$ cat src/rtl/keypad_pkg.sv
// Shared types and helpers for the keypad scanner: scan FSM states, the
// frame-candidate encoding with its NONE value, and a clog2-style width function.
package keypad_pkg;

  typedef enum logic [1:0] {
    IDLE = 2'd0,
    SCAN = 2'd1,
    EVAL = 2'd2
  } scan_state_e;

  // Wide enough for the largest supported 8x8 matrix.
  localparam int MAX_CODE_W = 6;

  typedef struct packed {
    logic                  valid;
    logic [MAX_CODE_W-1:0] code;
  } cand_t;

  localparam cand_t CAND_NONE = '{valid: 1'b0, code: 6'd0};

  function automatic int clog2_w(input int n);
    int w;
    w = 1;
    while ((1 << w) < n) begin
      w = w + 1;
    end
    return w;
  endfunction

endpackage

$ cat src/rtl/keypad_scan_fifo_sync_fifo.sv
// Shift-register FIFO with a registered first-word-fall-through head,
// registered count/full/empty. Simultaneous push and pop is legal when full.
module sync_fifo
  import keypad_pkg::*;
#(
  parameter int  WIDTH = 4,
  parameter int  DEPTH = 4,
  localparam int AW    = clog2_w(DEPTH),
  localparam int CNT_W = AW + 1
) (
  input  logic             clk,
  input  logic             reset,
  input  logic             wr_en,
  input  logic [WIDTH-1:0] wr_data,
  input  logic             rd_en,
  output logic [WIDTH-1:0] rd_data,
  output logic             empty,
  output logic             full,
  output logic [CNT_W-1:0] count
);

  logic [WIDTH-1:0] mem_r   [DEPTH];
  logic [WIDTH-1:0] mem_n_s [DEPTH];
  logic [CNT_W-1:0] count_r, count_n_s;
  logic             valid_r, full_r;
  logic             do_pop_s, do_push_s;
  logic [AW-1:0]    wr_idx_s;

  // Next storage contents: shift toward the head on pop, write at the tail on push.
  always_comb begin
    do_pop_s  = rd_en & valid_r;
    do_push_s = wr_en & (~full_r | do_pop_s);
    if (do_pop_s) begin
      wr_idx_s = AW'(count_r - CNT_W'(1));
    end else begin
      wr_idx_s = AW'(count_r);
    end
    for (int i = 0; i < DEPTH; i++) begin
      if (do_push_s && (wr_idx_s == AW'(i))) begin
        mem_n_s[i] = wr_data;
      end else if (do_pop_s) begin
        mem_n_s[i] = (i < DEPTH - 1) ? mem_r[(i + 1) % DEPTH] : '0;
      end else begin
        mem_n_s[i] = mem_r[i];
      end
    end
    case ({do_push_s, do_pop_s})
      2'b10:   count_n_s = count_r + CNT_W'(1);
      2'b01:   count_n_s = count_r - CNT_W'(1);
      default: count_n_s = count_r;
    endcase
  end

  // Storage and status registers.
  always_ff @(posedge clk or posedge reset) begin
    if (reset) begin
      for (int i = 0; i < DEPTH; i++) begin
        mem_r[i] <= '0;
      end
      count_r <= '0;
      valid_r <= 1'b0;
      full_r  <= 1'b0;
    end else begin
      for (int i = 0; i < DEPTH; i++) begin
        mem_r[i] <= mem_n_s[i];
      end
      count_r <= count_n_s;
      valid_r <= (count_n_s != '0);
      full_r  <= (count_n_s == CNT_W'(DEPTH));
    end
  end

  assign rd_data = mem_r[0];
  assign empty   = ~valid_r;
  assign full    = full_r;
  assign count   = count_r;

endmodule

$ cat src/rtl/keypad_scan_fifo.sv
// Matrix keypad scanner with synchroniser, frame debounce and key-code FIFO.
// Optional auto-repeat of a held key is built when KEY_REPEAT_EN is defined.
module keypad_scan_fifo
  import keypad_pkg::*;
#(
  parameter int  ROWS          = 4,
  parameter int  COLS          = 4,
  parameter int  SCAN_DIV      = 1000,
  parameter int  DEBOUNCE      = 3,
  parameter int  FIFO_DEPTH    = 4,
  parameter int  REPEAT_FRAMES = 32,
  localparam int CODE_W        = clog2_w(ROWS * COLS),
  localparam int CNT_W         = clog2_w(FIFO_DEPTH) + 1
) (
  input  logic              clk,
  input  logic              reset,
  input  logic              en,
  input  logic [COLS-1:0]   col_in,
  output logic [ROWS-1:0]   row_drive,
  output logic [CODE_W-1:0] key_code,
  output logic              key_valid,
  input  logic              key_ready,
  output logic [CNT_W-1:0]  fifo_count,
  output logic              overflow,
  input  logic              clr_overflow
);

  localparam int ROW_W = clog2_w(ROWS);
  localparam int COL_W = clog2_w(COLS);
  localparam int DIV_W = clog2_w(SCAN_DIV);

  scan_state_e     state_r, state_n_s;
  logic [ROW_W-1:0] row_r, row_n_s;
  logic [DIV_W-1:0] div_r, div_n_s;
  logic [ROWS-1:0]  row_drive_r;
  logic             sample_s;
  logic [COLS-1:0]  col_meta_r, col_sync_r;
  logic             hit_s;
  logic [COL_W-1:0] hit_col_s;
  cand_t            frame_cand_r, frame_cand_n_s, last_cand_r;
  logic [3:0]       stable_cnt_r, stable_cnt_n_s;
  logic             same_s, stable_s, accept_s;
  logic             reported_r, reported_n_s;
  logic             rep_s, push_s, drop_s;
  logic             fifo_empty_s, fifo_full_s, key_valid_s;
  logic             overflow_r;

  // Scan FSM next state: walk rows, sample on the last cycle of each slot.
  always_comb begin
    state_n_s = state_r;
    row_n_s   = row_r;
    div_n_s   = div_r;
    sample_s  = 1'b0;
    if (!en) begin
      state_n_s = IDLE;
      row_n_s   = '0;
      div_n_s   = '0;
    end else begin
      case (state_r)
        IDLE: begin
          state_n_s = SCAN;
          row_n_s   = '0;
          div_n_s   = '0;
        end
        SCAN: begin
          if (div_r == DIV_W'(SCAN_DIV - 1)) begin
            sample_s = 1'b1;
            div_n_s  = '0;
            if (row_r == ROW_W'(ROWS - 1)) begin
              state_n_s = EVAL;
              row_n_s   = '0;
            end else begin
              row_n_s = row_r + ROW_W'(1);
            end
          end else begin
            div_n_s = div_r + DIV_W'(1);
          end
        end
        EVAL: begin
          state_n_s = SCAN;
          row_n_s   = '0;
          div_n_s   = '0;
        end
        default: begin
          state_n_s = IDLE;
          row_n_s   = '0;
          div_n_s   = '0;
        end
      endcase
    end
  end

  // Scan state and registered one-hot row drive aligned with the slot counter.
  always_ff @(posedge clk or posedge reset) begin
    if (reset) begin
      state_r     <= IDLE;
      row_r       <= '0;
      div_r       <= '0;
      row_drive_r <= '0;
    end else begin
      state_r     <= state_n_s;
      row_r       <= row_n_s;
      div_r       <= div_n_s;
      row_drive_r <= (state_n_s == SCAN) ? ({{(ROWS-1){1'b0}}, 1'b1} << row_n_s) : '0;
    end
  end

  // Two-flop synchroniser for the asynchronous column returns.
  always_ff @(posedge clk or posedge reset) begin
    if (reset) begin
      col_meta_r <= '0;
      col_sync_r <= '0;
    end else begin
      col_meta_r <= col_in;
      col_sync_r <= col_meta_r;
    end
  end

  // Frame candidate: rows arrive in ascending order, so the first hit is the lowest code.
  always_comb begin
    hit_s     = |col_sync_r;
    hit_col_s = '0;
    for (int c = COLS - 1; c >= 0; c--) begin
      hit_col_s = col_sync_r[c] ? COL_W'(c) : hit_col_s;
    end
    if (state_r != SCAN) begin
      frame_cand_n_s = CAND_NONE;
    end else if (sample_s && hit_s && !frame_cand_r.valid) begin
      frame_cand_n_s.valid = 1'b1;
      frame_cand_n_s.code  = MAX_CODE_W'(int'(row_r) * COLS + int'(hit_col_s));
    end else begin
      frame_cand_n_s = frame_cand_r;
    end
  end

  // Debounce decision for the frame just completed.
  always_comb begin
    same_s = (frame_cand_r == last_cand_r);
    if (!same_s) begin
      stable_cnt_n_s = 4'd1;
    end else if (stable_cnt_r == 4'd15) begin
      stable_cnt_n_s = 4'd15;
    end else begin
      stable_cnt_n_s = stable_cnt_r + 4'd1;
    end
    stable_s = (stable_cnt_n_s >= 4'(DEBOUNCE));
    accept_s = (state_r == EVAL) && frame_cand_r.valid && stable_s && !reported_r;
    if (accept_s) begin
      reported_n_s = 1'b1;
    end else if (!frame_cand_r.valid && stable_s) begin
      reported_n_s = 1'b0;
    end else begin
      reported_n_s = reported_r;
    end
  end

  // Debounce state: updated once per frame, cleared whenever scanning is idle.
  always_ff @(posedge clk or posedge reset) begin
    if (reset) begin
      frame_cand_r <= CAND_NONE;
      last_cand_r  <= CAND_NONE;
      stable_cnt_r <= 4'd0;
      reported_r   <= 1'b0;
    end else begin
      frame_cand_r <= frame_cand_n_s;
      if (state_r == IDLE) begin
        last_cand_r  <= CAND_NONE;
        stable_cnt_r <= 4'd0;
        reported_r   <= 1'b0;
      end else if (state_r == EVAL) begin
        last_cand_r  <= frame_cand_r;
        stable_cnt_r <= stable_cnt_n_s;
        reported_r   <= reported_n_s;
      end else begin
        last_cand_r  <= last_cand_r;
        stable_cnt_r <= stable_cnt_r;
        reported_r   <= reported_r;
      end
    end
  end

`ifdef KEY_REPEAT_EN
  localparam int RPT_W = clog2_w(REPEAT_FRAMES);
  logic [RPT_W-1:0] rep_cnt_r;
  logic             rep_active_r;

  // Repeat fires after REPEAT_FRAMES further stable frames of the accepted key.
  always_comb begin
    rep_s = (state_r == EVAL) && rep_active_r && same_s &&
            (rep_cnt_r == RPT_W'(REPEAT_FRAMES - 1));
  end

  // Repeat counter; any candidate change ends the repeat run.
  always_ff @(posedge clk or posedge reset) begin
    if (reset) begin
      rep_cnt_r    <= '0;
      rep_active_r <= 1'b0;
    end else if (state_r == IDLE) begin
      rep_cnt_r    <= '0;
      rep_active_r <= 1'b0;
    end else if (state_r == EVAL) begin
      if (accept_s || rep_s) begin
        rep_cnt_r    <= '0;
        rep_active_r <= 1'b1;
      end else if (!same_s) begin
        rep_cnt_r    <= '0;
        rep_active_r <= 1'b0;
      end else begin
        rep_cnt_r    <= rep_cnt_r + RPT_W'(1);
        rep_active_r <= rep_active_r;
      end
    end else begin
      rep_cnt_r    <= rep_cnt_r;
      rep_active_r <= rep_active_r;
    end
  end
`else
  assign rep_s = 1'b0;
`endif

  assign push_s = accept_s | rep_s;

  sync_fifo #(
    .WIDTH (CODE_W),
    .DEPTH (FIFO_DEPTH)
  ) u_fifo (
    .clk     (clk),
    .reset   (reset),
    .wr_en   (push_s),
    .wr_data (frame_cand_r.code[CODE_W-1:0]),
    .rd_en   (key_ready),
    .rd_data (key_code),
    .empty   (fifo_empty_s),
    .full    (fifo_full_s),
    .count   (fifo_count)
  );

  assign key_valid_s = ~fifo_empty_s;
  assign drop_s      = push_s & fifo_full_s & ~(key_ready & key_valid_s);

  // Sticky overflow; a dropped push outranks a same-cycle clear.
  always_ff @(posedge clk or posedge reset) begin
    if (reset) begin
      overflow_r <= 1'b0;
    end else if (drop_s) begin
      overflow_r <= 1'b1;
    end else if (clr_overflow) begin
      overflow_r <= 1'b0;
    end else begin
      overflow_r <= overflow_r;
    end
  end

  assign row_drive = row_drive_r;
  assign key_valid = key_valid_s;
  assign overflow  = overflow_r;

endmodule

$ cat config.mk
export PLATFORM = ihp-sg13g2
export DESIGN_NAME = keypad_scan_fifo
export DESIGN_NICKNAME = d
export VERILOG_FILES = /design/src/rtl/keypad_pkg.sv /design/src/rtl/keypad_scan_fifo_sync_fifo.sv /design/src/rtl/keypad_scan_fifo.sv
export SDC_FILE = /design/constraint.sdc
export NUM_CORES = 1
export LEC_CHECK = 0
export ABC_AREA = 1
export BUFFER_PORTS_ARGS = -buffer_cell sg13g2_buf_4
export CAP_MARGIN = 20
export CORE_MARGIN = 24
export CORE_UTILIZATION = 45
export DETAILED_ROUTE_END_ITERATION = 6
export GPL_TIMING_DRIVEN = 0
export SYNTH_ARGS = -nofsm -noshare
export SYNTH_HDL_FRONTEND = slang
export SYNTH_SLANG_ARGS = --single-unit
export TNS_END_PERCENT = 5
$ cat constraint.sdc
create_clock -name clk -period 2.3 [get_ports clk]
set_input_delay 0.46 -clock clk [delete_from_list [all_inputs] [get_ports clk]]
set_output_delay 0.46 -clock clk [all_outputs]
set_load 0.02 [all_outputs]
==> results of run 1 <==
-- routing by layer --
metal	routed length, um	GRT usage	share of wire	vias to the layer above
Metal5	0	0	0	-
Metal4	146	0.0005663	0.019	0
Metal3	3627	0.08152	0.46	32
Metal2	4077	0.1163	0.52	953
Metal1	-	-	-	1217
-- worst min-delay path by stage --
stage,start,end,slack [ns],cells past startpoint
floorplan,col_meta_r[0],col_sync_r[0],0.18,0
global placement,col_meta_r[0],col_sync_r[0],0.18,0
detailed placement,col_meta_r[3],col_sync_r[3],0.18,0
CTS,col_meta_r[3],col_sync_r[3],0.19,0
global route,col_in[2],col_meta_r[2],0.17,1
finish,col_meta_r[1],col_sync_r[1],0.19,0
-- placed cells by master, fill, tap and decap left out, types with 3 or more instances in the layout --
cell type / count
dfrbpq_1: 63
nand2_1: 62
inv_1: 41
nor2_1: 34
nand3_1: 33
o21ai_1: 24
buf_1: 23
buf_4: 22
buf_8: 16
a21oi_1: 12
nor3_1: 11
nor2b_1: 9
xnor2_1: 7
nor2_2: 4
nor4_1: 4
nand2_2: 3
-- flip-flops by register name (all words and copies together), names as in the netlist --
register and cells:
u_fifo.full 1, col_sync_r 4, overflow 1, col_meta_r 4
u_fifo.valid_r 1, reported_r 1, u_fifo.count 3, u_fifo.rd_data 4
row_r 2, state_r 2, frame_cand_r 5, u_fifo.mem_r 12
last_cand_r 5, row_drive 4, div_r 10, stable_cnt_r 4
-- final cells by class --
class | count | area [sq um]
fill | 594 | 4904
sequential | 63 | 3086
multi-input combinational | 216 | 1880
timing repair buffer | 38 | 428.2
clock buffer | 17 | 391.9
inverter | 41 | 225.0
buffer | 7 | 52.62
clock inverter | 1 | 5.443
-- metrics by stage --
stage	cell area [sq um]	hold WS (ns)	power, uW	setup WS [ns]
floorplan	5244	0.1836	1759	0.5279
global placement	5548	0.1839	1846	0.07922
detailed placement	5672	0.1842	1859	0.5329
CTS	6069	0.1927	2684	0.6337
global route	6069	0.1713	2762	0.4538
finish	6069	0.1934	2659	0.6518
-- worst max-delay path: cells and delay by family (launching register included) --
family / cells / cell delay [ns]
AND/OR/NAND/NOR: 9 / 0.90
buffers and inverters: 2 / 0.25
flip-flops: 1 / 0.24
XOR/XNOR: 1 / 0.12
-- cells by family after synthesis --
group / Yosys count / synth area share
AO/OA/AOI/OAI: 37 / 0.06471
buffers and inverters: 48 / 0.05294
XOR/XNOR: 9 / 0.02491
AND/OR/NAND/NOR: 170 / 0.2689
flip-flops: 63 / 0.5886
-- power groups by stage --
stage,combinational [uW],sequential (uW),clock [uW]
2_1_floorplan,155,1600,0
3_3_place_gp,253,1590,0
3_5_place_dp,267,1590,0
4_1_cts,269,1580,838
5_1_grt,296,1580,884
6_report,265,1580,818
==> run metrics, run 1 <==
drt first-iter violations 174; worst min-delay path category flip-flop to flip-flop; sw power 483.6 uW; minimum setup slack among reg-to-reg paths 0.65 ns; inserted tap cell count 0; maximum root-to-sink buffer count 2; number of sinks handled by clock tree synthesis 63; pins over their slew limit 0; critical path, cell by cell xor2_1 -> nor2_1 -> nor2b_2 -> nand3_1 -> nand2_2 -> nand3_1 -> nor2_2 -> nand2_2 -> buf_1 -> inv_2 -> nand2_1 -> nand3_1; timing startpoint of the critical path frame_cand_r[0]; average size of a mapped cell 16.04 sq um; number of cells on the worst reg-to-reg path 12; maximum clock rate 606.7 MHz; fraction of power consumed by the clock network 0.308; number of max-fanout violations in the final report 1; Seq/Total Area, Yosys 0.5886; initial cell density of the core 0.4778; post-synthesis instance area 5244 sq um; total CTS buffers 17; internal power 2175 uW; most frequent cells after synthesis 63 x dfrbpq_1, 62 x nand2_1, 40 x inv_1; dominant cells by area after synthesis dfrbpq_1 59%, nand2_1 8.6%, nand3_1 5.7%, nor2_1 4.7%, inv_1 4.2%; Seq cells post-synth 63; overall fraction of global-route tracks in use 0.04864; post-synthesis cell count 327; Yosys cell types 25; number of inserted diodes 0; final HPWL from detailed placement 5.967 mm; global placer's final weighted congestion 0.4847; clock latency at the later pin of the worst-skew pair 0.33 ns; slowest stage cell on the critical path dfrbpq_1; count of buffers added by post-CTS timing repair for setup 0; via count normalized by instance count 5.749; combinational cell fraction of total power 0.100; number of primary I/O pins 22; pin count of the biggest net entering global routing 17; P&R area growth vs syn 15.74%; number of vias after detailed routing 2202; number of nets at the end of the flow 393; floorplan die height 155.9 um; PostCTS Resize Cnt 0; Worst Setup Start Kind flip-flop; Placeable Area 10970 sq um; number of global-route vias before repair 2331; number of H-tree branching levels 4; crit path kind flip-flop to flip-flop; Worst VDD drop 0.005372 V; Post-Synthesis Net Count 336; signal arrival time at the worst endpoint 1.86 ns; initial antenna violation count 0; floorplan die width 155.9 um; Max-Cap Viols 0; sum of negative setup slack 0 ns; RSZ-0062 raised after global routing false; violated checks max-fanout violations; data required time at the worst endpoint 2.51 ns; fraction of the core area covered by cells at the end of the flow 0.5531; clock transition time at the flip-flop clock pins of the worst setup and hold paths 0.03 ns; status finished with violations; slowest stage delay, CP 0.24 ns; net switching share of the total power 0.1819; power density of the placed cells 438.1 nW/um^2; nature of the critical path endpoint flip-flop; final worst-path cycle share 0.7166; standby leakage power 0.3414 uW; die area 24320 sq um; dominant cell type by count on the critical path nand3_1; endpoints failing hold 0; startpoint of the worst-slack reg-to-reg timing path frame_cand_r[0]; tightest slew margin relative to the limit 0.9025; TritonCTS clock tree built; wire length of the first global-routing pass 13.13 mm; TritonRoute pass-1 iters 4; part of the power in registers 0.593; flip-flop cell with the highest count after synthesis dfrbpq_1; Warnings, synthesis 1; leading area contributor after synthesis dfrbpq_1; count of hold buffers inserted by post-cts repair 0; Placed Cells incl. Taps 365; timing endpoint of the critical path u_fifo.mem_r[5]; number of failing setup endpoints in the final timing report 0; gr ovfl total 0; number of rows created at floorplan 27; final wirelength 7.851 mm; most instantiated library cell after synthesis dfrbpq_1; end of the worst register-to-register path u_fifo.mem_r[5]; # port buffers 21; DRC violations left 0; final non-filler cell total 383; area share of the largest cell type after synthesis 0.5886; transition time of the tightest slew-check pin 0.2444 ns; largest driver fanout on the critical path 8; Wirelength per Cell 20.50 um; Final ANT Viol Nets 0; Setup Skew 0.009415 ns; clock root buffer buf_4; fraction of layout instances using a drive strength above 1 0.1279; Min Clock Period, post-route 1.648 ns
Power figures use the tool's default switching activity.
==> inputs of run 2 (changes only) <==
Settings changed: PLACE_DENSITY set to 0.67.
Clock period 2.3 ns to 1.4 ns, I/O delays scaled along.
==> run 2 against run 1 <==
The run ends with max-fanout violations, negative setup slack unresolved. Via count up 2.3%. Register-to-register slack worse by 0.71 ns. Sequential share of layout area down 1.7 points. Sequential cell count unchanged.
==> run metrics, run 2 (synthesis results as in run 1) <==
status finished with violations (unchanged); violated checks max-fanout violations, negative setup slack (was max-fanout violations); # port buffers 21 (unchanged); data required time at the worst endpoint 1.61 ns (was 2.51 ns); crit path kind flip-flop to flip-flop (unchanged); inserted tap cell count 0 (unchanged); slack of the critical path -0.06305 ns (was 0.6518 ns); DRC violations left 0 (unchanged); pin count of the biggest net entering global routing 17 (unchanged); top register by number of flip-flops u_fifo.mem_r (unchanged); TritonRoute pass-1 iters 4 (unchanged); Placeable Area 10970 sq um (unchanged); minimum setup slack among reg-to-reg paths -0.06 ns (was 0.65 ns); transition time of the tightest slew-check pin 0.2415 ns (was 0.2444 ns); clock latency at the later pin of the worst-skew pair 0.33 ns (about the same); nature of the critical path endpoint flip-flop (unchanged); final wirelength 8.214 mm (was 7.851 mm); floorplan die width 155.9 um (unchanged); initial cell density of the core 0.4778 (unchanged); total CTS buffers 17 (unchanged); maximum clock rate 683.5 MHz (was 606.7 MHz); number of rows created at floorplan 27 (unchanged); cell area reported after detailed placement 5666 sq um (was 5672 sq um); TritonCTS clock tree built (unchanged); final non-filler cell total 400 (was 383); worst min-delay path category input pin to flip-flop (was flip-flop to flip-flop); Final ANT Viol Nets 0 (unchanged); length of routed wiring on Metal2 4.353 mm (was 4.077 mm); initial antenna violation count 0 (unchanged); net switching share of the total power 0.1813 (was 0.1819); via count normalized by instance count 5.630 (was 5.749); Hold Worst Slack 0.03760 ns (was 0.1934 ns); uppermost layer routed Metal4 (unchanged); fraction of power consumed by the clock network 0.304 (was 0.308); setup slack after placement -0.2372 ns (was 0.5329 ns); number of primary I/O pins 22 (unchanged); clock root buffer buf_4 (unchanged); number of flip-flops under the largest register name 12 (unchanged); commonest non-fill, non-tap cells in the layout 56 x nand2_1, 55 x dfrbpq_1, 39 x inv_1, 35 x buf_1, 33 x nand3_1 (was 63 x dfrbpq_1, 62 x nand2_1, 41 x inv_1, 34 x nor2_1, 33 x nand3_1); pins over their slew limit 0 (unchanged); Finished Cell Area 6305 sq um (was 6069 sq um); floorplan die height 155.9 um (unchanged); combinational cell fraction of total power 0.103 (was 0.100); number of inserted diodes 0 (unchanged); fraction of layout instances using a drive strength above 1 0.1900 (was 0.1279); number of global-route vias before repair 2286 (was 2331); number of max-fanout violations in the final report 1 (unchanged); wire length of the first global-routing pass 13.33 mm (was 13.13 mm); signal arrival time at the worst endpoint 1.67 ns (was 1.86 ns); sw power 793.0 uW (was 483.6 uW); global placer's final weighted congestion 0.4845 (was 0.4847); Max-Cap Viols 0 (unchanged); clock transition time at the flip-flop clock pins of the worst setup and hold paths 0.03 ns (about the same); largest registers u_fifo.mem_r x12, div_r x10 (unchanged); Setup Skew 0.003362 ns (was 0.009415 ns); Wirelength per Cell 20.54 um (was 20.50 um); number of failing setup endpoints in the final timing report 15 (was 0); P&R area growth vs syn 20.24% (was 15.74%); internal power 3581 uW (was 2175 uW); maximum root-to-sink buffer count 2 (unchanged); total chip power 4374 uW (was 2659 uW); routed wire length on Metal4 208 um (was 146 um); final HPWL from detailed placement 5.889 mm (was 5.967 mm); overall fraction of global-route tracks in use 0.04934 (was 0.04864); endpoints failing hold 0 (unchanged); standby leakage power 0.3260 uW (was 0.3414 uW); number of sinks handled by clock tree synthesis 63 (unchanged); number of H-tree branching levels 4 (unchanged); power density of the placed cells 693.8 nW/um^2 (was 438.1 nW/um^2); final worst-path cycle share 1.045 (was 0.7166); largest driver fanout on the critical path 8 (unchanged); die area 24320 sq um (unchanged); Metal3 Wirelength 3.651 mm (was 3.627 mm); number of nets at the end of the flow 410 (was 393); number of vias after detailed routing 2252 (was 2202); Min Clock Period, post-route 1.463 ns (was 1.648 ns); part of the power in registers 0.593 (about the same); drt first-iter violations 148 (was 174); gr ovfl total 0 (unchanged); most common cell after layout, fill and taps aside nand2_1 (was dfrbpq_1); tightest slew margin relative to the limit 0.9037 (was 0.9025); Placed Cells incl. Taps 364 (was 365); Worst Setup Start Kind flip-flop (unchanged); Worst VDD drop 0.009230 V (was 0.005372 V); RSZ-0062 raised after global routing true (was false)
-- run 2: through the flow --
| step | TNS (ns) | util |
|---|---|---|
| 6_report | -0.5115 | 0.5746 |
| 5_1_grt | -3.995 | 0.5746 |
| 4_1_cts | -0.2788 | 0.5655 |
| 3_3_place_gp | -1.828 | 0.5058 |
| 2_1_floorplan | 0 | - |
| 3_5_place_dp | -3.060 | 0.5164 |
-- run 2: worst paths after layout --
kind                           startpoint               to  cells past startpoint
max in group asynchronous           reset    col_sync_r[2]                      6
min                             col_in[0]    col_meta_r[0]                      1
min reg2reg                 col_meta_r[0]    col_sync_r[0]                      0
min in group asynchronous           reset       state_r[1]                      3
max                        last_cand_r[6]  u_fifo.mem_r[6]                     12
max reg2reg                last_cand_r[6]  u_fifo.mem_r[6]                     12
-- run 2: worst max-delay path: stages (launching register included) --
cell	delay, ns
dfrbpq_2	0.19
xnor2_1	0.10
nand3_1	0.13
nor2b_2	0.12
nand3_1	0.12
nand2_2	0.06
nand3_1	0.13
nor2_2	0.14
nand2_2	0.09
buf_8	0.10
buf_1	0.07
nand3_1	0.04
nand3_1	0.06
-- run 2: cell type report --
class                   count  area, sq um
multi-input cells         216         1925
inverters                  41        239.5
plain buffers               7        54.43
clock inverters             1        5.443
clock buffers              17        391.9
repair buffers             55        587.9
fillers                   600         4668
flip-flops and latches     63         3101
-- run 2: timing repair --
item	CTS	global route
setup endpoints to repair	24	33
pin swaps	3	9
setup buffers	13	5
hold buffers	0	0
resized for setup	15	16
-- run 2: power by group through the flow --
stage	Combinational [uW]	Clock, uW	Sequential [uW]
after global placement	411	0	2620
after detailed placement	438	0	2610
after floorplan	255	0	2630
final	450	1330	2590
after global routing	501	1440	2600
after CTS	451	1370	2590
-- run 2: per-layer routing --
metal   global-route usage  vias to the layer above
Metal1                   -                     1254
Metal2              0.1223                      957
Metal3             0.07977                       41
Metal4                   0                        0
Metal5                   0                        -
==> inputs of run 3 (changes only) <==
Settings changed: CTS_CLUSTER_SIZE set to 4.
Clock period 1.4 ns to 1.3 ns, I/O delays scaled along.
==> run 3 against run 2 <==
The flow still finishes with violations (max-fanout violations, negative setup slack). Global-route usage stayed put. Count of clock-buffer cells in the layout unchanged. Utilization up 0.91 points. Power increased by 8.2%. Clock skew about the same. Register-to-register slack worse by 0.098 ns. Hold slack better by 0.099 ns. Critical path depth unchanged. Routed wire length is 0.65% higher. Sequential power increased by 7.7%. Worst setup slack got worse by 0.098 ns. Final cell count increased by 1.0%. Critical path type unchanged. Highest routed layer unchanged.
==> run metrics, run 3 (synthesis results as in run 1) <==
most common cell after layout, fill and taps aside dfrbpq_1 (was nand2_1); clock transition time at the flip-flop clock pins of the worst setup and hold paths 0.03 ns (about the same); wire length of the first global-routing pass 13.33 mm (unchanged); Worst VDD drop 0.009952 V (was 0.009230 V); Final ANT Viol Nets 0 (unchanged); total buffers and inverters traversed by the critical path 2 (unchanged); clock latency at the later pin of the worst-skew pair 0.33 ns (about the same); minimum setup slack among reg-to-reg paths -0.16 ns (was -0.06 ns); hold path endpoint overflow (was col_meta_r[0]); DRC violations left 0 (unchanged); via count normalized by instance count 5.614 (was 5.630); slack of the critical path -0.1606 ns (was -0.06305 ns); startpoint of the worst-slack reg-to-reg timing path last_cand_r[6] (unchanged); final wirelength 8.267 mm (was 8.214 mm); Worst Setup Start Kind flip-flop (unchanged); # port buffers 21 (unchanged); setup slack after placement -0.3372 ns (was -0.2372 ns); Max-Cap Viols 0 (unchanged); Min Clock Period, post-route 1.461 ns (was 1.463 ns); P&R area growth vs syn 22.15% (was 20.24%); critical path, cell by cell xnor2_1 -> nand3_1 -> nor2b_2 -> nand3_1 -> nand2_2 -> nand3_1 -> nor2_2 -> nand2_2 -> buf_8 -> buf_1 -> nand3_1 -> nand3_1 (unchanged); pins over their slew limit 0 (unchanged); TritonRoute pass-1 iters 4 (unchanged); number of nets at the end of the flow 414 (was 410); Cells on Worst Hold Path 3 (was 1); maximum root-to-sink buffer count 2 (unchanged); total chip power 4732 uW (was 4374 uW); commonest non-fill, non-tap cells in the layout 55 x dfrbpq_1, 53 x nand2_1, 38 x inv_1, 34 x buf_1, 33 x nand3_1 (was 56 x nand2_1, 55 x dfrbpq_1, 39 x inv_1, 35 x buf_1, 33 x nand3_1); dominant cell type by count on the critical path nand3_1 (unchanged); end of the worst register-to-register path u_fifo.mem_r[6] (unchanged); slowest stage delay, CP 0.19 ns (about the same); RSZ-0062 raised after global routing true (unchanged); number of failing setup endpoints in the final timing report 23 (was 15); number of sinks handled by clock tree synthesis 63 (unchanged); final HPWL from detailed placement 5.889 mm (unchanged); number of max-fanout violations in the final report 1 (unchanged); clock root buffer buf_4 (unchanged); Wirelength per Cell 20.46 um (was 20.54 um); largest driver fanout on the critical path 8 (unchanged); number of inserted diodes 0 (unchanged); global placer's final weighted congestion 0.4845 (unchanged); CP top delay family simple AND/OR/NAND/NOR gates (unchanged); floorplan die height 155.9 um (unchanged); initial cell density of the core 0.4778 (unchanged); number of H-tree branching levels 4 (unchanged); Setup Skew 0.002972 ns (was 0.003362 ns); transition time of the tightest slew-check pin 0.2546 ns (was 0.2415 ns); standby leakage power 0.3233 uW (was 0.3260 uW); fraction of the core area covered by cells at the end of the flow 0.5837 (was 0.5746); Hold Worst Slack 0.1370 ns (was 0.03760 ns); total CTS buffers 17 (unchanged); TritonCTS clock tree built (unchanged); Placeable Area 10970 sq um (unchanged); overall fraction of global-route tracks in use 0.04934 (unchanged); maximum clock rate 684.7 MHz (was 683.5 MHz); number of global-route vias before repair 2286 (unchanged); tightest slew margin relative to the limit 0.8985 (was 0.9037); pin count of the biggest net entering global routing 17 (unchanged); top register by number of flip-flops u_fifo.mem_r (unchanged); slowest stage cell on the critical path dfrbpq_2 (unchanged); die area 24320 sq um (unchanged); inserted tap cell count 0 (unchanged); largest registers u_fifo.mem_r x12, div_r x10 (unchanged); initial antenna violation count 0 (unchanged); gr ovfl total 0 (unchanged); power density of the placed cells 738.8 nW/um^2 (was 693.8 nW/um^2); number of cells on the worst reg-to-reg path 12 (unchanged); violated checks max-fanout violations, negative setup slack (unchanged); final worst-path cycle share 1.124 (was 1.045); data required time at the worst endpoint 1.51 ns (was 1.61 ns); number of primary I/O pins 22 (unchanged); floorplan die width 155.9 um (unchanged); endpoints failing hold 0 (unchanged); worst min-delay path category input pin to flip-flop (unchanged); number of rows created at floorplan 27 (unchanged); sum of negative setup slack -2.056 ns (was -0.5115 ns); fraction of layout instances using a drive strength above 1 0.2054 (was 0.1900); signal arrival time at the worst endpoint 1.67 ns (about the same); nature of the critical path endpoint flip-flop (unchanged); number of flip-flops under the largest register name 12 (unchanged); hold path startpoint clr_overflow (was col_in[0]); drt first-iter violations 139 (was 148); status finished with violations (unchanged); crit path kind flip-flop to flip-flop (unchanged); number of vias after detailed routing 2268 (was 2252)
-- run 3: routing by layer --
layer | GRT usage | wire, um | part of all wire | up-vias
Metal5 | 0 | 0 | 0 | -
Metal4 | 0 | 181 | 0.022 | 0
Metal3 | 0.07977 | 3608 | 0.44 | 38
Metal2 | 0.1223 | 4476 | 0.54 | 965
Metal1 | - | - | - | 1265
-- run 3: worst max path at each step --
stage / from / to / cells after the start
2_1_floorplan: frame_cand_r[6] / u_fifo.mem_r[10] / 10
3_3_place_gp: frame_cand_r[1] / u_fifo.mem_r[0] / 10
3_5_place_dp: frame_cand_r[1] / u_fifo.mem_r[5] / 12
4_1_cts: last_cand_r[6] / u_fifo.mem_r[9] / 12
5_1_grt: stable_cnt_r[0] / u_fifo.full / 12
6_report: last_cand_r[6] / u_fifo.mem_r[6] / 12
-- run 3: area by class of cell --
cell class	count	area (sq um)
flip-flops and latches	63	3101
fillers	587	4569
clock buffers	17	391.9
clock inverters	1	5.443
inverters	41	241.3
plain buffers	7	59.88
multi-input cells	216	1950
repair buffers	59	655.0
-- run 3: power breakdown --
| group | internal, uW | switching [uW] | total [uW] |
|---|---|---|---|
| sequential | 2740 | 55.9 | 2790 |
| combinational | 205 | 300 | 504 |
| clock | 927 | 507 | 1430 |
-- run 3: worst reg2reg max path: stages, from the launching register on --
cell	delay [ns]
dfrbpq_2	0.19
xnor2_1	0.10
nand3_1	0.13
nor2b_2	0.12
nand3_1	0.12
nand2_2	0.06
nand3_1	0.14
nor2_2	0.14
nand2_2	0.09
buf_8	0.10
buf_1	0.07
nand3_1	0.04
nand3_1	0.06
-- run 3: through the flow --
step	cells	instance area [sq um]
2_1_floorplan	327	5245
6_report	404	6405
3_5_place_dp	364	5666
4_1_cts	395	6214
3_3_place_gp	348	5550
5_1_grt	404	6405
-- run 3: what timing repair did --
action | in CTS | in global routing
hold buffers | 0 | 4
pin swaps | 3 | 9
endpoints found under the hold margin | 0 | 4
gates resized for setup | 19 | 20
setup buffers | 13 | 5
endpoints found under the setup margin | 32 | 36
